This run uses the ASAP7 PDK with modified .lib files. The gates' delay, capacitance and power values were changed, so the results differ from those of the original ASAP7. The other PDK files (.lef, .gds, wire RC) are unchanged.

## src/rtl/video_pattern_gen_pkg.sv

```systemverilog
// Shared constants for the source-domain video pattern generator:
// pattern select codes, generator state encoding and the LFSR step function.
package video_pattern_gen_pkg;

  typedef enum logic {
    ST_IDLE = 1'b0,
    ST_RUN  = 1'b1
  } state_e;

  localparam logic [1:0] PAT_RAMP    = 2'd0;
  localparam logic [1:0] PAT_CHECKER = 2'd1;
  localparam logic [1:0] PAT_CONST   = 2'd2;
  localparam logic [1:0] PAT_PRBS    = 2'd3;

  localparam logic [7:0] LFSR_SEED = 8'hFF;

  // Fibonacci step for x^8+x^6+x^5+x^4+1, shifting towards the MSB.
  function automatic logic [7:0] lfsr8_next(input logic [7:0] s);
    return {s[6:0], s[7] ^ s[5] ^ s[4] ^ s[3]};
  endfunction

endpackage

```

## src/rtl/video_pattern_gen_lfsr8.sv

```systemverilog
// 8-bit PRBS source for the pattern generator; load reseeds to 8'hFF and
// takes priority over step.
module lfsr8
  import video_pattern_gen_pkg::*;
(
  input  logic       clk,
  input  logic       rst_n,
  input  logic       load,
  input  logic       step,
  output logic [7:0] state
);

  logic [7:0] state_q;
  logic [7:0] state_d;

  // Next-state selection: reseed, advance or hold.
  always_comb begin
    state_d = state_q;
    if (load) begin
      state_d = LFSR_SEED;
    end else if (step) begin
      state_d = lfsr8_next(state_q);
    end else begin
      state_d = state_q;
    end
  end

  // State register.
  always_ff @(posedge clk or negedge rst_n) begin
    if (!rst_n) begin
      state_q <= LFSR_SEED;
    end else begin
      state_q <= state_d;
    end
  end

  assign state = state_q;

endmodule

```

## src/rtl/video_pattern_gen.sv

```systemverilog
// Video test-pattern generator: parameterised vs/hs/de timing with a per-frame
// pattern. Define PATTERN_PRBS_EN to enable the PRBS pattern (code 3).
module video_pattern_gen
  import video_pattern_gen_pkg::*;
#(
  parameter int   H_ACTIVE = 640,
  parameter int   H_FP     = 16,
  parameter int   H_SYNC   = 96,
  parameter int   H_BP     = 48,
  parameter int   V_ACTIVE = 480,
  parameter int   V_FP     = 10,
  parameter int   V_SYNC   = 2,
  parameter int   V_BP     = 33,
  parameter logic POLARITY = 1'b1
) (
  input  logic        isrc_clk,
  input  logic        isrc_rst_n,
  input  logic        ienable,
  input  logic [1:0]  ipattern,
  input  logic [7:0]  iconst,
  output logic [7:0]  odata,
  output logic        ovs,
  output logic        ohs,
  output logic        ode,
  output logic [15:0] oframe_cnt
);

  localparam int         H_TOTAL  = H_ACTIVE + H_FP + H_SYNC + H_BP;
  localparam int         V_TOTAL  = V_ACTIVE + V_FP + V_SYNC + V_BP;
  localparam logic [15:0] H_ACT   = 16'(H_ACTIVE);
  localparam logic [15:0] V_ACT   = 16'(V_ACTIVE);
  localparam logic [15:0] H_LAST  = 16'(H_TOTAL - 1);
  localparam logic [15:0] V_LAST  = 16'(V_TOTAL - 1);
  localparam logic [15:0] HS_BEG  = 16'(H_ACTIVE + H_FP);
  localparam logic [15:0] HS_END  = 16'(H_ACTIVE + H_FP + H_SYNC);
  localparam logic [15:0] VS_BEG  = 16'(V_ACTIVE + V_FP);
  localparam logic [15:0] VS_END  = 16'(V_ACTIVE + V_FP + V_SYNC);

  state_e      state_q, state_d;
  logic [15:0] hcnt_q, hcnt_d, vcnt_q, vcnt_d;
  logic [15:0] frame_q, frame_d;
  logic [1:0]  pat_q, pat_d;
  logic [7:0]  const_q, const_d;
  logic [7:0]  data_q, data_d;
  logic        de_q, de_d, vs_q, vs_d, hs_q, hs_d;

  logic        run_s, origin_s, line_end_s, frame_end_s, active_s;
  logic        hs_win_s, vs_win_s;
  logic [1:0]  pat_s;
  logic [7:0]  const_s, pix_s, lfsr_s;

  assign run_s       = (state_q == ST_RUN) && ienable;
  assign origin_s    = (hcnt_q == 16'd0) && (vcnt_q == 16'd0);
  assign line_end_s  = (hcnt_q == H_LAST);
  assign frame_end_s = line_end_s && (vcnt_q == V_LAST);
  assign active_s    = (hcnt_q < H_ACT) && (vcnt_q < V_ACT);
  assign hs_win_s    = (hcnt_q >= HS_BEG) && (hcnt_q < HS_END);
  assign vs_win_s    = (vcnt_q >= VS_BEG) && (vcnt_q < VS_END);
  // Pixel (0,0) is emitted in the latching cycle, so it uses the live selects.
  assign pat_s       = origin_s ? ipattern : pat_q;
  assign const_s     = origin_s ? iconst : const_q;

`ifdef PATTERN_PRBS_EN
  logic lfsr_load_s, lfsr_step_s;
  // Reseed while idle/stopping and on the frame wrap so pixel (0,0) sees 8'hFF.
  assign lfsr_load_s = (state_q == ST_IDLE) || !ienable || frame_end_s;
  assign lfsr_step_s = run_s && active_s;

  lfsr8 u_lfsr8 (
    .clk   (isrc_clk),
    .rst_n (isrc_rst_n),
    .load  (lfsr_load_s),
    .step  (lfsr_step_s),
    .state (lfsr_s)
  );
`else
  assign lfsr_s = 8'h00;
`endif

  // Active-area pixel value for the selected pattern.
  always_comb begin
    pix_s = 8'h00;
    case (pat_s)
      PAT_RAMP:    pix_s = hcnt_q[7:0];
      PAT_CHECKER: pix_s = (hcnt_q[3] ^ vcnt_q[3]) ? 8'hFF : 8'h00;
      PAT_CONST:   pix_s = const_s;
      PAT_PRBS:    pix_s = lfsr_s;
      default:     pix_s = 8'h00;
    endcase
  end

  // FSM next state, raster counters and next output values.
  always_comb begin
    state_d = state_q;
    hcnt_d  = hcnt_q;
    vcnt_d  = vcnt_q;
    frame_d = frame_q;
    pat_d   = pat_q;
    const_d = const_q;
    data_d  = 8'h00;
    de_d    = 1'b0;
    vs_d    = ~POLARITY;
    hs_d    = ~POLARITY;
    if (state_q == ST_IDLE) begin
      hcnt_d = 16'd0;
      vcnt_d = 16'd0;
      if (ienable) state_d = ST_RUN;
      else         state_d = ST_IDLE;
    end else if (!run_s) begin
      state_d = ST_IDLE;
      hcnt_d  = 16'd0;
      vcnt_d  = 16'd0;
    end else begin
      if (origin_s) begin
        pat_d   = ipattern;
        const_d = iconst;
      end else begin
        pat_d   = pat_q;
        const_d = const_q;
      end
      data_d = active_s ? pix_s : 8'h00;
      de_d   = active_s;
      hs_d   = hs_win_s ? POLARITY : ~POLARITY;
      vs_d   = vs_win_s ? POLARITY : ~POLARITY;
      if (frame_end_s) begin
        hcnt_d  = 16'd0;
        vcnt_d  = 16'd0;
        frame_d = frame_q + 16'd1;
      end else if (line_end_s) begin
        hcnt_d = 16'd0;
        vcnt_d = vcnt_q + 16'd1;
      end else begin
        hcnt_d = hcnt_q + 16'd1;
      end
    end
  end

  // FSM state, counters, frame latches and registered outputs.
  always_ff @(posedge isrc_clk or negedge isrc_rst_n) begin
    if (!isrc_rst_n) begin
      state_q <= ST_IDLE;
      hcnt_q  <= 16'd0;
      vcnt_q  <= 16'd0;
      frame_q <= 16'd0;
      pat_q   <= PAT_RAMP;
      const_q <= 8'h00;
      data_q  <= 8'h00;
      de_q    <= 1'b0;
      vs_q    <= ~POLARITY;
      hs_q    <= ~POLARITY;
    end else begin
      state_q <= state_d;
      hcnt_q  <= hcnt_d;
      vcnt_q  <= vcnt_d;
      frame_q <= frame_d;
      pat_q   <= pat_d;
      const_q <= const_d;
      data_q  <= data_d;
      de_q    <= de_d;
      vs_q    <= vs_d;
      hs_q    <= hs_d;
    end
  end

  assign odata      = data_q;
  assign ode        = de_q;
  assign ovs        = vs_q;
  assign ohs        = hs_q;
  assign oframe_cnt = frame_q;

endmodule
```

## config.mk

```make
export PLATFORM = asap7
export DESIGN_NAME = video_pattern_gen
export DESIGN_NICKNAME = d
export VERILOG_FILES = /design/src/rtl/video_pattern_gen_pkg.sv /design/src/rtl/video_pattern_gen_lfsr8.sv /design/src/rtl/video_pattern_gen.sv
export SDC_FILE = /design/constraint.sdc
export NUM_CORES = 1
export LEC_CHECK = 0
export BC_NLDM_LIB_FILES = /design/modified/asap7sc7p5t_AO_RVT_FF_nldm_211120.lib /design/modified/asap7sc7p5t_INVBUF_RVT_FF_nldm_220122.lib /design/modified/asap7sc7p5t_OA_RVT_FF_nldm_211120.lib /design/modified/asap7sc7p5t_SIMPLE_RVT_FF_nldm_211120.lib /design/modified/asap7sc7p5t_SEQ_RVT_FF_nldm_220123.lib
export BUFFER_PORTS_ARGS = -buffer_cell BUFx2_ASAP7_75t_R
export CAP_MARGIN = 20
export CORE_ASPECT_RATIO = 0.8
export CORE_MARGIN = 1.5
export CORE_UTILIZATION = 65
export CORNER = BC
export CTS_BUF_LIST = BUFx16f_ASAP7_75t_R
export DETAILED_ROUTE_END_ITERATION = 10
export HOLD_SLACK_MARGIN = 15.0
export PLACE_DENSITY = 0.9
export SLEW_MARGIN = 20
export SYNTH_ARGS = -nofsm -noshare
export SYNTH_HDL_FRONTEND = slang
export SYNTH_HIERARCHICAL = 1
export SYNTH_MINIMUM_KEEP_SIZE = 0
export SYNTH_SLANG_ARGS = --single-unit
```

## constraint.sdc

```tcl
# times in ps, capacitances in fF
create_clock -name isrc_clk -period 840 [get_ports isrc_clk]
set_input_delay 168 -clock isrc_clk [delete_from_list [all_inputs] [get_ports isrc_clk]]
set_output_delay 168 -clock isrc_clk [all_outputs]
set_load 1 [all_outputs]
```

## asap7_excerpts/config.mk

```make
# From asap7/config.mk (excerpt)
# The design's config.mk overrides what is set with ?=.
export DONT_USE_CELLS          = *x1p*_ASAP7* *xp*_ASAP7*
export DONT_USE_CELLS          += SDF* ICG*
export IO_PLACER_H             ?= M4
export IO_PLACER_V             ?= M5
export MIN_ROUTING_LAYER       ?= M2
export MIN_CLK_ROUTING_LAYER   ?= M4
export MAX_ROUTING_LAYER       ?= M7
```

## asap7_excerpts/tech.lef

```lef
# From asap7/lef/asap7_tech_1x_201209.lef (excerpt)
LAYER M2
  TYPE ROUTING ;
  DIRECTION HORIZONTAL ;
  WIDTH 0.018 ;
  PITCH 0.045 0.036 ;
END M2
LAYER M3
  TYPE ROUTING ;
  DIRECTION VERTICAL ;
  PITCH 0.036 ;
  WIDTH 0.018 ;
END M3
LAYER M4
  TYPE ROUTING ;
  DIRECTION HORIZONTAL ;
  PITCH 0.048 ;
  WIDTH 0.024 ;
END M4
LAYER M5
  TYPE ROUTING ;
  DIRECTION VERTICAL ;
  PITCH 0.048 ;
  WIDTH 0.024 ;
END M5
LAYER M6
  TYPE ROUTING ;
  DIRECTION HORIZONTAL ;
  PITCH 0.064 ;
  WIDTH 0.032 ;
END M6
LAYER M7
  TYPE ROUTING ;
  DIRECTION VERTICAL ;
  PITCH 0.064 ;
  WIDTH 0.032 ;
  TYPE ROUTING ;
  DIRECTION VERTICAL ;
END M7
# From asap7/lef/asap7sc7p5t_28_R_1x_220121a.lef (excerpt)
SITE asap7sc7p5t
  CLASS CORE ;
  SIZE 0.054 BY 0.270 ;
END asap7sc7p5t
```

## asap7_excerpts/setRC.tcl

```tcl
# From asap7/setRC.tcl (excerpt)
# kohm/um and fF/um, for estimates until the routed wires are extracted.
set_layer_rc -layer M2 -resistance 4.62311E-02 -capacitance 1.84542E-01
set_layer_rc -layer M3 -resistance 3.63251E-02 -capacitance 1.53955E-01
set_layer_rc -layer M4 -resistance 2.03083E-02 -capacitance 1.89434E-01
set_layer_rc -layer M5 -resistance 1.93005E-02 -capacitance 1.71593E-01
set_layer_rc -layer M6 -resistance 1.18619E-02 -capacitance 1.76146E-01
set_layer_rc -layer M7 -resistance 1.25311E-02 -capacitance 1.47030E-01
set_wire_rc -signal -resistance 3.23151E-02 -capacitance 1.73323E-01
set_wire_rc -clock -resistance 5.13971E-02 -capacitance 1.44549E-01
```

## asap7_excerpts/modified/cells.lib

```liberty
/* modified .lib (not the original values) */
/* An excerpt, not the whole library; the values are the modified ones that the flow read. It holds,
   for a selection of cell families, the type with the most instances after synthesis (run 1). Some
   cells of the worst setup path after layout (run 1) are included. Some of that path's arcs have
   their delay table, with only the index points near the path's slews and loads. Where several
   tables fit an arc's edges, the slowest sets its delay; tables that set no delay on this path are
   left out. The other tables are samples, cut to their first index points. Units and nominal
   conditions, the same in each file, are given once. Everything else is left out. */
/* /design/modified/asap7sc7p5t_AO_RVT_FF_nldm_211120.lib (modified) */
library (asap7sc7p5t_AO_RVT_FF_nldm_211120) {
  delay_model : table_lookup;
  capacitive_load_unit (1,ff);
  leakage_power_unit : "1pW";
  time_unit : "1ps";
  voltage_unit : "1V";
  input_threshold_pct_fall : 50;
  input_threshold_pct_rise : 50;
  nom_voltage : 0.77;
  output_threshold_pct_fall : 50;
  output_threshold_pct_rise : 50;
  slew_lower_threshold_pct_fall : 10;
  slew_lower_threshold_pct_rise : 10;
  slew_upper_threshold_pct_fall : 90;
  slew_upper_threshold_pct_rise : 90;
  lu_table_template (delay_template_7x7_x1) {
    variable_1 : input_net_transition;
    variable_2 : total_output_net_capacitance;
  }
  power_lut_template (power_template_7x7_x1) {
    variable_1 : input_transition_time;
    variable_2 : total_output_net_capacitance;
  }
  cell (AO21x1_ASAP7_75t_R) {
    area : 0.08748;
    leakage_power () {
      value : 72.9934;
    }
    pin (Y) {
      direction : output;
      function : "(A1 * A2) + (B)";
      internal_power () {
        related_pin : "B";
        when : "(!A1 * !A2)";
        rise_power (power_template_7x7_x1) {
          index_1 ("5, 10, 20");
          index_2 ("0.72, 1.44, 2.88");
          values ( \
            "0.0847028, 0.0886876, 0.0921434", \
            "0.0806358, 0.0839147, 0.0874915", \
            "0.0782544, 0.0812267, 0.0850041" \
          );
        }
      }
    }
    pin (A1) {
      direction : input;
      capacitance : 0.706809;
    }
    pin (A2) {
      direction : input;
      capacitance : 0.722957;
    }
    pin (B) {
      direction : input;
      capacitance : 0.723288;
    }
  }
  cell (AO32x1_ASAP7_75t_R) {
    area : 0.11664;
    pin (Y) {
      direction : output;
      function : "(A1 * A2 * A3) + (B1 * B2)";
      timing () {
        related_pin : "B1";
        timing_sense : positive_unate;
        timing_type : combinational;
        when : "(A1 * A2 * !A3 * B2)";
        cell_fall (delay_template_7x7_x1) {
          index_1 ("80, 160");
          index_2 ("0.72, 1.44, 2.88");
          values ( \
            "58.6557, 62.7016, 69.2678", \
            "75.5898, 80.0315, 86.9532" \
          );
        }
      }
    }
    pin (A1) {
      direction : input;
      capacitance : 0.633764;
    }
    pin (A2) {
      direction : input;
      capacitance : 0.5355;
    }
    pin (A3) {
      direction : input;
      capacitance : 0.589891;
    }
    pin (B1) {
      direction : input;
      capacitance : 0.553936;
    }
    pin (B2) {
      direction : input;
      capacitance : 0.505121;
    }
  }
  cell (AOI211x1_ASAP7_75t_R) {
    area : 0.17496;
    pin (Y) {
      direction : output;
      function : "(!A1 * !B * !C) + (!A2 * !B * !C)";
      timing () {
        related_pin : "A2";
        timing_sense : negative_unate;
        timing_type : combinational;
        cell_fall (delay_template_7x7_x1) {
          index_1 ("40, 80");
          index_2 ("1.44, 2.88, 5.76");
          values ( \
            "37.4195, 47.8125, 65.5398", \
            "48.3081, 61.4748, 83.8253" \
          );
        }
      }
    }
    pin (A1) {
      direction : input;
      capacitance : 1.04398;
    }
    pin (A2) {
      direction : input;
      capacitance : 1.13658;
    }
    pin (B) {
      direction : input;
      capacitance : 1.11158;
    }
    pin (C) {
      direction : input;
      capacitance : 1.20804;
    }
  }
}
/* /design/modified/asap7sc7p5t_INVBUF_RVT_FF_nldm_220122.lib (modified) */
library (asap7sc7p5t_INVBUF_RVT_FF_nldm_211120) {
  lu_table_template (delay_template_7x7_x1) {
    variable_1 : input_net_transition;
    variable_2 : total_output_net_capacitance;
  }
  cell (BUFx2_ASAP7_75t_R) {
    area : 0.0729;
    leakage_power () {
      value : 61.7548;
    }
    pin (Y) {
      direction : output;
      function : "A";
      timing () {
        related_pin : "A";
        timing_sense : positive_unate;
        timing_type : combinational;
        cell_rise (delay_template_7x7_x1) {
          index_1 ("5, 10, 20");
          index_2 ("1.44, 2.88");
          values ( \
            "19.7628, 23.3245", \
            "22.1375, 25.6901", \
            "26.3459, 29.8763" \
          );
        }
      }
    }
    pin (A) {
      direction : input;
      capacitance : 0.525108;
    }
  }
  cell (INVx1_ASAP7_75t_R) {
    area : 0.04374;
    leakage_power () {
      value : 32.6162;
    }
    pin (Y) {
      direction : output;
      function : "!A";
      timing () {
        related_pin : "A";
        timing_sense : negative_unate;
        timing_type : combinational;
        cell_rise (delay_template_7x7_x1) {
          index_1 ("5, 10, 20");
          index_2 ("0.72, 1.44");
          values ( \
            "7.1558, 9.8767", \
            "9.19217, 12.1936", \
            "12.074, 16.0609" \
          );
        }
      }
    }
    pin (A) {
      direction : input;
      capacitance : 0.540136;
    }
  }
}
/* /design/modified/asap7sc7p5t_OA_RVT_FF_nldm_211120.lib (modified) */
library (asap7sc7p5t_OA_RVT_FF_nldm_211120) {
  lu_table_template (delay_template_7x7_x1) {
    variable_1 : input_net_transition;
    variable_2 : total_output_net_capacitance;
  }
  cell (OAI21x1_ASAP7_75t_R) {
    area : 0.11664;
    leakage_power () {
      value : 46.703;
    }
    pin (Y) {
      direction : output;
      function : "(!A1 * !A2) + (!B)";
      timing () {
        related_pin : "A1";
        timing_sense : negative_unate;
        timing_type : combinational;
        cell_rise (delay_template_7x7_x1) {
          index_1 ("5, 10");
          index_2 ("0.72, 1.44");
          values ( \
            "12.2748, 15.3595", \
            "14.6985, 17.7348" \
          );
        }
      }
    }
    pin (A1) {
      direction : input;
      capacitance : 1.12768;
    }
    pin (A2) {
      direction : input;
      capacitance : 0.981817;
    }
    pin (B) {
      direction : input;
      capacitance : 1.25479;
    }
  }
}
/* /design/modified/asap7sc7p5t_SIMPLE_RVT_FF_nldm_211120.lib (modified) */
library (asap7sc7p5t_SIMPLE_RVT_FF_nldm_250407) {
  lu_table_template (delay_template_7x7) {
    variable_1 : input_net_transition;
    variable_2 : total_output_net_capacitance;
  }
  power_lut_template (power_template_7x7) {
    variable_1 : input_transition_time;
    variable_2 : total_output_net_capacitance;
  }
  cell (AND3x1_ASAP7_75t_R) {
    area : 0.08748;
    cell_leakage_power : 38.0446;
    leakage_power () {
      value : 38.0446;
    }
    pin (Y) {
      direction : output;
      function : "(A * B * C)";
      timing () {
        related_pin : "C";
        timing_sense : positive_unate;
        timing_type : combinational;
        cell_fall (delay_template_7x7) {
          index_1 ("80, 160");
          index_2 ("0.72, 1.44, 2.88");
          values ( \
            "40.3344, 43.7834, 49.6482", \
            "52.4241, 56.2426, 62.4361" \
          );
        }
      }
    }
    pin (A) {
      direction : input;
      capacitance : 0.607589;
    }
    pin (B) {
      direction : input;
      capacitance : 0.569576;
    }
    pin (C) {
      direction : input;
      capacitance : 0.600238;
    }
  }
  cell (AND3x2_ASAP7_75t_R) {
    area : 0.10206;
    pin (Y) {
      direction : output;
      function : "(A * B * C)";
      timing () {
        related_pin : "C";
        timing_sense : positive_unate;
        timing_type : combinational;
        cell_fall (delay_template_7x7) {
          index_1 ("10, 20");
          index_2 ("5.76, 11.52, 23.04");
          values ( \
            "32.7141, 43.6033, 64.9002", \
            "37.7931, 48.6839, 70.0033" \
          );
        }
      }
    }
    pin (A) {
      direction : input;
      capacitance : 0.608337;
    }
    pin (B) {
      direction : input;
      capacitance : 0.569472;
    }
    pin (C) {
      direction : input;
      capacitance : 0.600332;
    }
  }
  cell (NAND2x1_ASAP7_75t_R) {
    area : 0.08748;
    cell_leakage_power : 38.7021;
    leakage_power () {
      value : 38.7021;
    }
    pin (Y) {
      direction : output;
      function : "(!A) + (!B)";
    }
    pin (A) {
      direction : input;
      capacitance : 1.24083;
    }
    pin (B) {
      direction : input;
      capacitance : 1.24263;
    }
  }
  cell (NAND3x2_ASAP7_75t_R) {
    area : 0.2916;
    pin (Y) {
      direction : output;
      function : "(!A) + (!B) + (!C)";
      timing () {
        related_pin : "A";
        timing_sense : negative_unate;
        timing_type : combinational;
        cell_rise (delay_template_7x7) {
          index_1 ("20, 40, 80");
          index_2 ("2.88, 5.76, 11.52");
          values ( \
            "26.8144, 35.0801, 50.1358", \
            "35.1353, 45.9021, 62.9992", \
            "47.4798, 61.5998, 83.895" \
          );
        }
      }
    }
    pin (A) {
      direction : input;
      capacitance : 3.32476;
    }
    pin (B) {
      direction : input;
      capacitance : 3.24408;
    }
    pin (C) {
      direction : input;
      capacitance : 3.00989;
    }
  }
  cell (NOR2x1_ASAP7_75t_R) {
    area : 0.08748;
    cell_leakage_power : 30.7348;
    leakage_power () {
      value : 30.7348;
    }
    pin (Y) {
      direction : output;
      function : "(!A * !B)";
      timing () {
        related_pin : "A";
        timing_sense : negative_unate;
        timing_type : combinational;
        cell_rise (delay_template_7x7) {
          index_1 ("5, 10, 20");
          index_2 ("0.72, 1.44, 2.88");
          values ( \
            "7.68816, 9.82867, 14.0152", \
            "9.06912, 11.278, 15.4855", \
            "10.8482, 13.4818, 18.157" \
          );
        }
      }
    }
    pin (A) {
      direction : input;
      capacitance : 0.81708;
    }
    pin (B) {
      direction : input;
      capacitance : 0.828143;
    }
  }
  cell (OR4x1_ASAP7_75t_R) {
    area : 0.10206;
    cell_leakage_power : 43.0228;
    leakage_power () {
      value : 43.0228;
    }
    pin (Y) {
      direction : output;
      function : "(A) + (B) + (C) + (D)";
      timing () {
        related_pin : "A";
        timing_sense : positive_unate;
        timing_type : combinational;
        cell_rise (delay_template_7x7) {
          index_1 ("5, 10, 20");
          index_2 ("0.72, 1.44");
          values ( \
            "12.2843, 14.8207", \
            "14.0395, 16.5789", \
            "16.459, 19.0491" \
          );
        }
      }
    }
    pin (A) {
      direction : input;
      capacitance : 0.742331;
    }
    pin (B) {
      direction : input;
      capacitance : 0.693419;
    }
    pin (C) {
      direction : input;
      capacitance : 0.691937;
    }
    pin (D) {
      direction : input;
      capacitance : 0.712401;
    }
  }
  cell (TIEHIx1_ASAP7_75t_R) {
    area : 0.04374;
    cell_leakage_power : 0.838901;
    leakage_power () {
      value : 0.838901;
    }
    pin (H) {
      direction : output;
      function : "1";
    }
  }
  cell (XNOR2x2_ASAP7_75t_R) {
    area : 0.16038;
    cell_leakage_power : 152.821;
    leakage_power () {
      value : 152.821;
    }
    pin (Y) {
      direction : output;
      function : "(A * B) + (!A * !B)";
      timing () {
        related_pin : "A";
        timing_sense : non_unate;
        timing_type : combinational;
        cell_rise (delay_template_7x7) {
          index_1 ("5, 10");
          index_2 ("1.44, 2.88");
          values ( \
            "23.4309, 25.9931", \
            "24.7365, 27.3048" \
          );
        }
      }
      internal_power () {
        related_pin : "B";
        rise_power (power_template_7x7) {
          index_1 ("5, 10");
          index_2 ("1.44, 2.88");
          values ( \
            "1.08907, 1.10626", \
            "1.07867, 1.09483" \
          );
        }
      }
    }
    pin (A) {
      direction : input;
      capacitance : 0.984838;
    }
    pin (B) {
      direction : input;
      capacitance : 0.923049;
    }
  }
}
/* /design/modified/asap7sc7p5t_SEQ_RVT_FF_nldm_220123.lib (modified) */
library (asap7sc7p5t_SEQ_RVT_FF_nldm_220123) {
  lu_table_template (delay_template_7x7) {
    variable_1 : input_net_transition;
    variable_2 : total_output_net_capacitance;
  }
  power_lut_template (passive_power_template_7x1) {
    variable_1 : input_transition_time;
  }
  cell (DFFASRHQNx1_ASAP7_75t_R) {
    area : 0.37908;
    leakage_power () {
      value : 148.723;
    }
    pin (QN) {
      direction : output;
      function : "IQN";
      timing () {
        related_pin : "CLK";
        timing_sense : non_unate;
        timing_type : rising_edge;
        cell_fall (delay_template_7x7) {
          index_1 ("10, 20");
          index_2 ("5.76, 11.52, 23.04");
          values ( \
            "101.948, 129.29, 178.057", \
            "106.885, 134.222, 182.98" \
          );
        }
      }
    }
    pin (CLK) {
      direction : input;
      capacitance : 0.568562;
      internal_power () {
        when : "(!D * !RESETN * !SETN * !QN)";
        rise_power (passive_power_template_7x1) {
          index_1 ("5, 10, 20");
          values ( \
            "0.27429, 0.270321, 0.266477" \
          );
        }
      }
    }
    pin (D) {
      direction : input;
      capacitance : 0.704475;
    }
    pin (RESETN) {
      direction : input;
      capacitance : 0.907287;
    }
    pin (SETN) {
      direction : input;
      capacitance : 1.31584;
    }
    ff (IQN,IQNN) {
      clear : "!SETN";
      clocked_on : "CLK";
      next_state : "!D";
      preset : "!RESETN";
    }
  }
}
```

The following results are with the modified .lib, not the original.
Cells and area after synthesis (run 1), for the excerpt's cell types
cells by type
  cell                           number  total area (um^2)
  DFFASRHQNx1                    70      26.536
  INVx1                          38      1.662
  AO21x1                         25      2.187
  NAND2x1                        25      2.187
  AND3x1                         24      2.100
  OR4x1                          21      2.143
  XNOR2x2                        17      2.726
  NOR2x1                         15      1.312
  OAI21x1                        13      1.516
  BUFx2                          13      0.948
  AO32x1                         9       1.050
  NAND3x2                        2       0.583
  AOI211x1                       1       0.175
  AND3x2                         1       0.102
  TIEHIx1                        1       0.044
  types not in the excerpt (17)  120     13.414
  total                          395     58.684

Cell delays on the worst setup path of the routed design (run 1)
Extracted parasitics: loads include the wires, and delays are computed at the effective capacitance, not at the whole load.

launch
  path type = reg2reg
  launch clock arrival = 56.7 ps

arcs
  cell         pins       edge in and out  input wire delay (ps)  input transition (ps)  output load (fF)  arc delay (ps)  output arrival (ps)
  DFFASRHQNx1  CLK -> QN  rise -> fall     0.0                    13.6                   10.66             126.2           182.9
  AND3x1       C -> Y     fall -> fall     1.1                    118.4                  0.66              45.8            229.8
  AND3x2       C -> Y     fall -> fall     0.0                    13.2                   12.72             46.5            276.4
  NAND3x2      A -> Y     fall -> rise     1.8                    57.4                   8.12              59.8            338.0
  AOI211x1     A2 -> Y    rise -> fall     0.8                    75.4                   4.97              75.3            414.1
  AO32x1       B1 -> Y    fall -> fall     1.1                    101.8                  1.18              65.9            481.2

at the end point
  arrival = 481.3 ps
  data required time = 884.9 ps
  slack = 403.6 ps

The following results are with the modified .lib, not the original.
==> metrics.cfg, run 1 <==
[power]
p_seq_share_pct = 28.5
switching_share_pct = 35.9
vdd_drop_max_uv = 1990
intPower_mw = 0.158
switching_power_mw = 0.0885
p_per_area_nw_per_um2 = 3630
power_frac_clock_pct = 59.2
cellLeakagePower_nw = 25.1
pwr-share-comb_pct = 12.2

[setup_path]
path_max_fanout = 11
critical-path-top-delay-family = simple AND/OR/NAND/NOR gates
setup.reg_to_reg.worst_slack_ps = 404
crit_path_top_delay_cell = DFFASRHQNx1
path_buf_inv = 0
path_class = flop to flop
cpPeakStageDelay_ps = 126
start_kind = flop
cp_cell_sequence = AND3x1 > AND3x2 > NAND3x2 > AOI211x1 > AO32x1
cp.required_ps = 885
endpoint_kind = flop
arrival_ps = 481

[sta]
skew_ps = 6.58
hold_violations = 0
post-route-period-util_pct = 52.0
fmax_mhz = 2290
fin_tns_setup_ps = 0
report.final.setup_viol = 0
rsz0062_at_grt = false
drv_slew = 0
relSlewSlack_pct = 35.2
period_needed_ps = 436
worst_slew_pin_slew_ps = 207

[logic_synthesis]
synth-seq-area-share_pct = 45.2
synth_area_sq_um = 58.7
yosys.area.top_type = DFFASRHQNx1
syn_avg_cell_area_sq_um = 0.149
synth.distinct_cells = 32
netlist_instances = 395
yosys.area_share.simple_pct = 29.6
synth_top_cell_area_share_pct = 45.2
synth_comb_area_leader = simple AND/OR/NAND/NOR gates
synth_compound_area_share_pct = 11.3
yosys_warnings = 32
synth_xor_area_share_pct = 6.56
synth_fa_ha_area_share_pct = 0
yosys-top-cells-area = DFFASRHQNx1 (45%), XNOR2x2 (4.6%), AO21x1 (3.7%), NAND2x1 (3.7%), OR4x1 (3.7%)
synth_seq_cells = 70

[cts]
postCtsHoldBufs = 0
clock_tree.root_cell = BUFx16f
htree_levels = 3
cts_tree = built
numCtsBuffers = 9
cts_setup_buffers = 0
clkLatencyLatePin_ps = 60
cts-resized-gates = 0
cts_sinks = 70
cts.clk_slew.worst_paths_ps = 14
cts_max_path_buffers = 2

[placement]
dpl.cell_count = 539
gp_congestion = 0.539
place_hpwl_microns = 760
place_area_sq_um = 63.9
place.port_buffers = 39

[layout]
final_cells = 555
mostFrequentLayoutCells = DFFASRHQNx1 (70), TIEHIx1 (70), INVx1 (38), BUFx2 (38)
fillCellCount = 376
antenna_cells = 0
area_growth_pct = 15.9
layout.nets = 501
final_layout_size_suffix_gt1_share_pct = 27.2
design_area_sq_um = 68.0
final_util_pct = 76.7

[detailed_routing]
drtPass1Iterations = 4
totalWireLength_mm = 1.08
wl_m2_microns = 358
avgRoutedWirePerCell_microns = 1.94
drc = 0
wl_m3_microns = 547
drt-initial-drc-count = 122
wl_m4_microns = 151
ant_nets = 0
viasPerCell = 7.43
vias = 4121

[run]
maxCapViolCount = 0

[die]
start_util_pct = 66.2
io_pins = 40
core.rowCount = 31
die-area_sq_um = 157
core_sq_um = 88.6
dieHeight_microns = 11.5
fp.dieW_microns = 13.6

[run_status]
outcome = finished, final reports clean

[grt]
grt_pass1_vias = 3625
overflow = 0
track_usage_pct = 8.59
grt_max_degree = 50
grt_pass1_wl_mm = 1.77

[worst_hold_path]
hold_path_class = flop to flop

worst paths after layout:
| kind | to | cells after the start | from |
|---|---|---|---|
| worst min register to register | oframe_cnt[15]$_DFFE_PN0P_ | 2 | oframe_cnt[15]$_DFFE_PN0P_ |
| max in group asynchronous | oframe_cnt[10]$_DFFE_PN0P_ | 2 | isrc_rst_n |
| min in group asynchronous | ohs$_DFF_PN0_ | 1 | isrc_rst_n |
| worst max register to register | odata[0]$_DFF_PN0_ | 5 | hcnt_q[5]$_DFF_PN0_ |
| worst max-delay path | odata[0]$_DFF_PN0_ | 5 | hcnt_q[5]$_DFF_PN0_ |
| worst min-delay path | oframe_cnt[15]$_DFFE_PN0P_ | 2 | oframe_cnt[15]$_DFFE_PN0P_ |
flip-flops by register name, summed over array words and instances (netlist names):
| name | count |
|---|---|
| const_q | 8 |
| oframe_cnt | 16 |
| vcnt_q | 16 |
| ode | 1 |
| state_q | 1 |
| hcnt_q | 16 |
| ohs | 1 |
| ovs | 1 |
| odata | 8 |
| pat_q | 2 |
worst reg2reg max path, stage delays in order, from the launching register on:
cell and delay (ps):
DFFASRHQNx1 126, AND3x1 47, AND3x2 47, NAND3x2 62
AOI211x1 76, AO32x1 67
per-stage QoR:
stage / worst slack, ps / hold slack [ps] / power (mW)
final: 404 / 85.5 / 0.247
after global routing: 396 / 86.9 / 0.253
after CTS: 410 / 84.6 / 0.247
after detailed placement: 377 / 83.3 / 0.102
after global placement: 382 / 81.8 / 0.101
after floorplan: 454 / 82.9 / 0.0950
routing by layer:
layer  vias up  global-route usage (%)  share of wire [%]
M7           -                       0                  0
M6           0                       0                  0
M2        2221                    20.8                 33
M1        1497                       -                  -
M4          32                    2.64                 14
M3         371                    16.7                 51
M5           0                    2.14                1.9
power groups by stage:
| stage | registers (mW) | clock network [mW] | logic (mW) |
|---|---|---|---|
| after global placement | 0.0717 | 0 | 0.0293 |
| after floorplan | 0.0701 | 0 | 0.0249 |
| after CTS | 0.0703 | 0.147 | 0.0299 |
| after detailed placement | 0.0718 | 0 | 0.0298 |
| final | 0.0704 | 0.146 | 0.0302 |
| after global routing | 0.0706 | 0.151 | 0.0318 |
Yosys cell counts:
master        n
DFFASRHQNx1  70
INVx1        38
AO21x1       25
NAND2x1      25
AND3x1       24
OR4x1        21
OR3x1        20
AND2x2       17
OR2x2        17
XNOR2x2      17
NOR2x1       15
BUFx2        13
OAI21x1      13
OR5x1        13
AND4x1       10
AO32x1        9
OA211x2       9
BUFx3         8
XOR2x2        7
AND5x1        4
AND5x2        3
BUFx6f        3
AO31x2        2
BUFx4f        2
NAND3x2       2
OA21x2        2
AND2x6        1
AND3x2        1
AOI211x1      1
BUFx12f       1
NAND3x1       1
TIEHIx1       1
kinds of logic after synthesis:
| kind of cell | Yosys count |
|---|---|
| AOI/OAI and AO/OA | 61 |
| and+or+nand+nor | 174 |
| xor gates and xnor gates | 24 |
| buffers and inverters | 65 |
| other | 1 |
| DFF | 70 |
layout make-up:
type	instances	area [sq um]	share of cell area, %
clock inverters	5	0.583	0.858
tie cells	70	3.06	4.50
repair buffers	40	2.95	4.33
well taps	62	1.81	2.66
multi-input cells	259	27.9	41.0
clock buffers	11	3.53	5.19
flip-flops and latches	70	26.5	39.0
inverters	38	1.66	2.44
(Power assumes the default switching activity.)
==> run 2, diff against run 1 <==
- CORE_UTILIZATION: 65 -> 54
- PLACE_DENSITY: 0.9 -> 0.8
- clock period: 840 -> 360 ps (I/O delays scaled with it)
The following results are with the modified .lib, not the original.
==> metrics.cfg, run 2 (synthesis gave the netlist of run 1 again) <==
[run_status]
outcome = finished, final reports clean

[power]
power_frac_clock_pct = 55.8  ; -3.4 points
cellLeakagePower_nw = 29.8  ; +19%
p_seq_share_pct = 30.0  ; +1.5 points
switching_share_pct = 37.2  ; +1.3 points
p_per_area_nw_per_um2 = 7420  ; +100%
pwr-share-comb_pct = 14.1  ; +1.9 points
vdd_drop_max_uv = 2740  ; +38%
total_power_mw = 0.538  ; +120%
switching_power_mw = 0.200  ; +130%
intPower_mw = 0.338  ; +110%

[detailed_routing]
vias = 4314  ; +4.7%
avgRoutedWirePerCell_microns = 1.92  ; -0.91%
ant_nets = 0  ; unchanged
drtPass1Iterations = 3  ; -1
viasPerCell = 7.07  ; -4.8%
totalWireLength_mm = 1.17  ; +8.9%
drt-initial-drc-count = 153  ; +25%
drc = 0  ; unchanged

[setup_path]
r2r-start = vcnt_q[13]$_DFFE_PN0P_
rr_endpoint = odata[4]$_DFF_PN0_
critPathMostFrequentCell = AND5x2
setup.reg_to_reg.worst_slack_ps = 2  ; -402 ps
endpoint_kind = flop
path_max_fanout = 8  ; -3
reg2regPathDepth = 5  ; unchanged
cpPeakStageDelay_ps = 86  ; -40 ps
path_class = flop to flop
path_buf_inv = 0  ; unchanged
cp.required_ps = 392  ; -493 ps
cp_cell_sequence = AND5x2 > AND5x2 > AND4x1 > OA211x2 > AO32x1
critical-path-top-delay-family = simple AND/OR/NAND/NOR gates
arrival_ps = 390  ; -91 ps
start_kind = flop
crit_path_top_delay_cell = DFFASRHQNx1

[die]
start_util_pct = 55.1  ; -11 points
dieHeight_microns = 12.3  ; +7.2%
fp.dieW_microns = 14.7  ; +7.6%
core.rowCount = 34  ; +9.7%
die-area_sq_um = 181  ; +15%
io_pins = 40  ; unchanged
core_sq_um = 107  ; +20%

[cts]
numCtsBuffers = 9  ; unchanged
cts_sinks = 70  ; unchanged
cts.clk_slew.worst_paths_ps = 14  ; about the same
clock_tree.root_cell = BUFx16f
cts_max_path_buffers = 2  ; unchanged
htree_levels = 3  ; unchanged
cts_tree = built
clkLatencyLatePin_ps = 58  ; -2 ps

[placement]
place_area_sq_um = 68.2  ; +6.7%
place.port_buffers = 39  ; unchanged
place_hpwl_microns = 877  ; +15%
gp_congestion = 0.555  ; +3.0%

[layout]
layout.nets = 550  ; +9.8%
antenna_cells = 0  ; unchanged
mostFrequentLayoutCells = DFFASRHQNx1 (70), TIEHIx1 (70), BUFx3 (48), INVx1 (38), BUFx2 (38)
design_area_sq_um = 72.5  ; +6.6%
area_growth_pct = 23.6
final_layout_size_suffix_gt1_share_pct = 34.1  ; +7.0 points
fillCellCount = 512  ; +36%

[sta]
post-route-period-util_pct = 99.5  ; +48 points
worst_slew_pin_slew_ps = 133  ; -74.4 ps
skew_ps = 4.47  ; -2.11 ps
report.final.setup_viol = 0  ; unchanged
drv_slew = 0  ; unchanged
relSlewSlack_pct = 58.4  ; +23 points
fmax_mhz = 2790  ; +22%
rsz0062_at_grt = true
period_needed_ps = 358  ; -78.2 ps
hold_violations = 0  ; unchanged

[grt]
grt_pass1_vias = 3927  ; +8.3%
track_usage_pct = 8.02  ; -0.56 points
overflow = 0  ; unchanged
grt_pass1_wl_mm = 1.88  ; +5.9%
grt_max_degree = 36  ; -28%

[run]
maxCapViolCount = 0  ; unchanged

[worst_hold_path]
hold_path_class = input port to asynchronous set/reset pin

run 2: cell types whose count changed in the layout (fill, tap and decap cells not counted), sizes merged:
| cell | change |
|---|---|
| CKINVDC | +1 |
| BUF | +47 |
| INV | +1 |
run 2: cell type report:
| type | instances | area [sq um] | share of cell area [%] |
|---|---|---|---|
| clock buffer | 9 | 2.89 | 3.98 |
| clock inverter | 7 | 0.816 | 1.13 |
| inverter | 38 | 1.66 | 2.29 |
| sequential | 70 | 26.5 | 36.6 |
| multi-input combinational | 259 | 28.2 | 38.8 |
| timing repair buffer | 89 | 7.41 | 10.2 |
| tap | 68 | 1.98 | 2.73 |
| tie | 70 | 3.06 | 4.22 |
run 2: stage by stage:
step                      utilization (%)  setup slack [ps]  TNS [ps]  instances  hold slack [ps]
after floorplan                         -            -0.824     -6.06        464             42.3
after global placement               64.0              11.6         0        590             81.7
after detailed placement             64.0              3.91         0        590             83.9
after CTS                            67.5             0.890         0        607             18.5
after global routing                 68.0             -3.54     -9.76        610             17.9
final                                68.0              1.72         0        610             17.9
run 2: routing by layer:
layer / track usage, % / wire length (microns)
M7: 0 / 0
M6: 0 / 0
M5: 1.87 / 23
M4: 2.07 / 145
M3: 16.3 / 582
M2: 18.9 / 422
run 2: how the worst max path moves through the flow:
stage | startpoint | endpoint | slack, ps | depth (start not counted)
floorplan | vcnt_q[10]$_DFFE_PN0P_ | odata[0]$_DFF_PN0_ | -0.8 | 6
global placement | hcnt_q[9]$_DFF_PN0_ | odata[4]$_DFF_PN0_ | 12 | 5
detailed placement | hcnt_q[9]$_DFF_PN0_ | odata[4]$_DFF_PN0_ | 4 | 5
CTS | vcnt_q[13]$_DFFE_PN0P_ | odata[4]$_DFF_PN0_ | 0.9 | 5
global route | vcnt_q[13]$_DFFE_PN0P_ | odata[4]$_DFF_PN0_ | -4 | 5
finish | vcnt_q[13]$_DFFE_PN0P_ | odata[4]$_DFF_PN0_ | 2 | 5
run 2: repair_timing:
item / 4_1_cts / 5_1_grt
gates resized for setup: 0 / 2
pin swaps: 0 / 11
cloned: 0 / 0
endpoints found under the setup margin: 2 / 8
setup buffers: 1 / 3
hold buffers: 0 / 0
run 2: worst reg2reg max path: stages, from the launching register on:
cell and delay, ps:
DFFASRHQNx1 86, AND5x2 57, AND5x2 50, AND4x1 46
OA211x2 52, AO32x1 41
run 2: power groups by stage:
stage	clock network [mW]	registers [mW]	logic [mW]
4_1_cts	0.303	0.162	0.0754
6_report	0.300	0.162	0.0761
3_3_place_gp	0	0.165	0.0740
3_5_place_dp	0	0.165	0.0750
5_1_grt	0.312	0.162	0.0800
2_1_floorplan	0	0.164	0.0583
==> run 3, diff against run 2 <==
- BUFFER_PORTS_ARGS: -buffer_cell BUFx2_ASAP7_75t_R -> default
- CORE_UTILIZATION: 54 -> 57
- DONT_BUFFER_PORTS: default -> 1
The following results are with the modified .lib, not the original.
==> metrics.cfg, run 3 (synthesis gave the netlist of run 1 again) <==
[run_status]
outcome = finished, final reports clean

[sta]
report.final.setup_viol = 0  ; unchanged
hold_slack_ps = 13.3  ; -4.60 ps
finalWorstSetupSlack_ps = 5.72  ; +4.00 ps
rsz0062_at_grt = true
drv_slew = 0  ; unchanged
post-route-period-util_pct = 98.4  ; -1.1 points
period_needed_ps = 354  ; -4.00 ps
hold_violations = 0  ; unchanged
fmax_mhz = 2820  ; +1.1%
skew_ps = 6.25  ; +1.78 ps
relSlewSlack_pct = 47.3  ; -11 points
worst_slew_pin_slew_ps = 169  ; +35.5 ps

[detailed_routing]
wl_m4_microns = 159  ; +9.7%
totalWireLength_mm = 1.16  ; -1.3%
drc = 0  ; unchanged
vias = 4239  ; -1.7%
wl_m3_microns = 541  ; -7.0%
avgRoutedWirePerCell_microns = 2.00  ; +3.8%
ant_nets = 0  ; unchanged
viasPerCell = 7.31  ; +3.3%
wl_m2_microns = 416  ; -1.4%
drt-initial-drc-count = 143  ; -6.5%
drtPass1Iterations = 3  ; unchanged

[die]
start_util_pct = 58.4  ; +3.3 points
die-area_sq_um = 173  ; -4.1%
core_sq_um = 101  ; -5.7%
fp.dieW_microns = 14.3  ; -2.1%
io_pins = 40  ; unchanged
dieHeight_microns = 12.1  ; -2.0%
core.rowCount = 33  ; -2.9%

[cts]
htree_levels = 3  ; unchanged
cts_max_path_buffers = 2  ; unchanged
cts.clk_slew.worst_paths_ps = 14  ; about the same
cts_sinks = 70  ; unchanged
clock_tree.root_cell = BUFx16f
cts_tree = built
numCtsBuffers = 9  ; unchanged
clkLatencyLatePin_ps = 60  ; +2 ps

[layout]
mostFrequentLayoutCells = DFFASRHQNx1 (70), TIEHIx1 (70), BUFx3 (46), INVx1 (39)
antenna_cells = 0  ; unchanged
layout.nets = 522  ; -5.1%
final_cells = 580  ; -4.9%
area_growth_pct = 19.8
final_layout_size_suffix_gt1_share_pct = 30.2  ; -4.0 points
final_util_pct = 69.9  ; +1.9 points

[run]
maxCapViolCount = 0  ; unchanged

[grt]
grt_pass1_wl_mm = 1.88  ; unchanged
track_usage_pct = 8.17  ; +0.15 points
grt_pass1_vias = 3793  ; -3.4%
grt_max_degree = 71  ; +97%
overflow = 0  ; unchanged

[placement]
dpl.cell_count = 547  ; -7.3%
place_hpwl_microns = 843  ; -3.9%
dp_worst_setup_slack_ps = 8.14  ; +4.23 ps
place.port_buffers = 0  ; -100%
gp_congestion = 0.568  ; +2.3%

[power]
p_per_area_nw_per_um2 = 7630  ; +2.9%
total_power_mw = 0.537  ; -0.21%
vdd_drop_max_uv = 5040  ; +84%
cellLeakagePower_nw = 28.7  ; -3.8%

[setup_path]
cpPeakStageDelay_ps = 84  ; -2 ps
cp_cell_sequence = AND5x2 > AND5x1 > AND4x1 > OA211x2 > AO32x1
path_max_fanout = 8  ; unchanged
crit_path_top_delay_cell = DFFASRHQNx1
setup.reg_to_reg.worst_slack_ps = 6  ; +4 ps
endpoint_kind = flop
path_class = flop to flop
start_kind = flop
arrival_ps = 388  ; -2 ps
cp.required_ps = 394  ; +2 ps

[worst_hold_path]
hold_path_class = input port to asynchronous set/reset pin

[run 3: per-stage QoR]
stage | cell area (sq um) | TNS (ps)
floorplan | 62.0 | -6.06
global placement | 65.1 | 0
detailed placement | 65.1 | 0
CTS | 69.8 | 0
global route | 70.3 | -2.28
finish | 70.3 | 0
[run 3: layout make-up]
cell class,instances,area [sq um]
Tap cell,66,1.92
Inverter,38,1.66
Multi-Input combinational cell,259,28.0
Sequential cell,70,26.5
Timing Repair Buffer,61,5.44
Tie cell,70,3.06
Fill cell,450,30.2
Clock buffer,9,2.89
Clock inverter,7,0.831
[run 3: routing by layer]
layer	share of wire, %	up-vias	GRT usage [%]
M5	3.5	0	2.32
M3	47	359	15.2
M4	14	35	3.01
M2	36	2306	19.7
M1	-	1539	-
M7	0	-	0
M6	0	0	0
[run 3: critical path: cells and delay by family (launching register included)]
family	cells	cell delay, ps
compound gates	2	88
simple gates	3	154
flops	1	84
[run 3: where the power goes]
group | total, mW | switching, mW | internal [mW]
Clock | 0.302 | 0.145 | 0.157
Sequential | 0.162 | 0.00820 | 0.154
Combinational | 0.0724 | 0.0468 | 0.0256
Total | 0.537 | 0.200 | 0.337
[run 3: worst paths after layout]
check,startpoint,endpoint,depth (start not counted)
max in group asynchronous,isrc_rst_n,const_q[4]$_DFFE_PN0P_,1
min,isrc_rst_n,hcnt_q[13]$_DFF_PN0_,1
max,vcnt_q[13]$_DFFE_PN0P_,odata[1]$_DFF_PN0_,5
min in group isrc_clk,ienable,vcnt_q[6]$_DFFE_PN0P_,2
max reg2reg,vcnt_q[13]$_DFFE_PN0P_,odata[1]$_DFF_PN0_,5
min reg2reg,const_q[0]$_DFFE_PN0P_,const_q[0]$_DFFE_PN0P_,2
[run 3: what timing repair did]
action,in CTS,in global routing
hold buffers,12,0
hold endpoints to repair,82,0
setup endpoints to repair,0,8
setup buffers,0,5
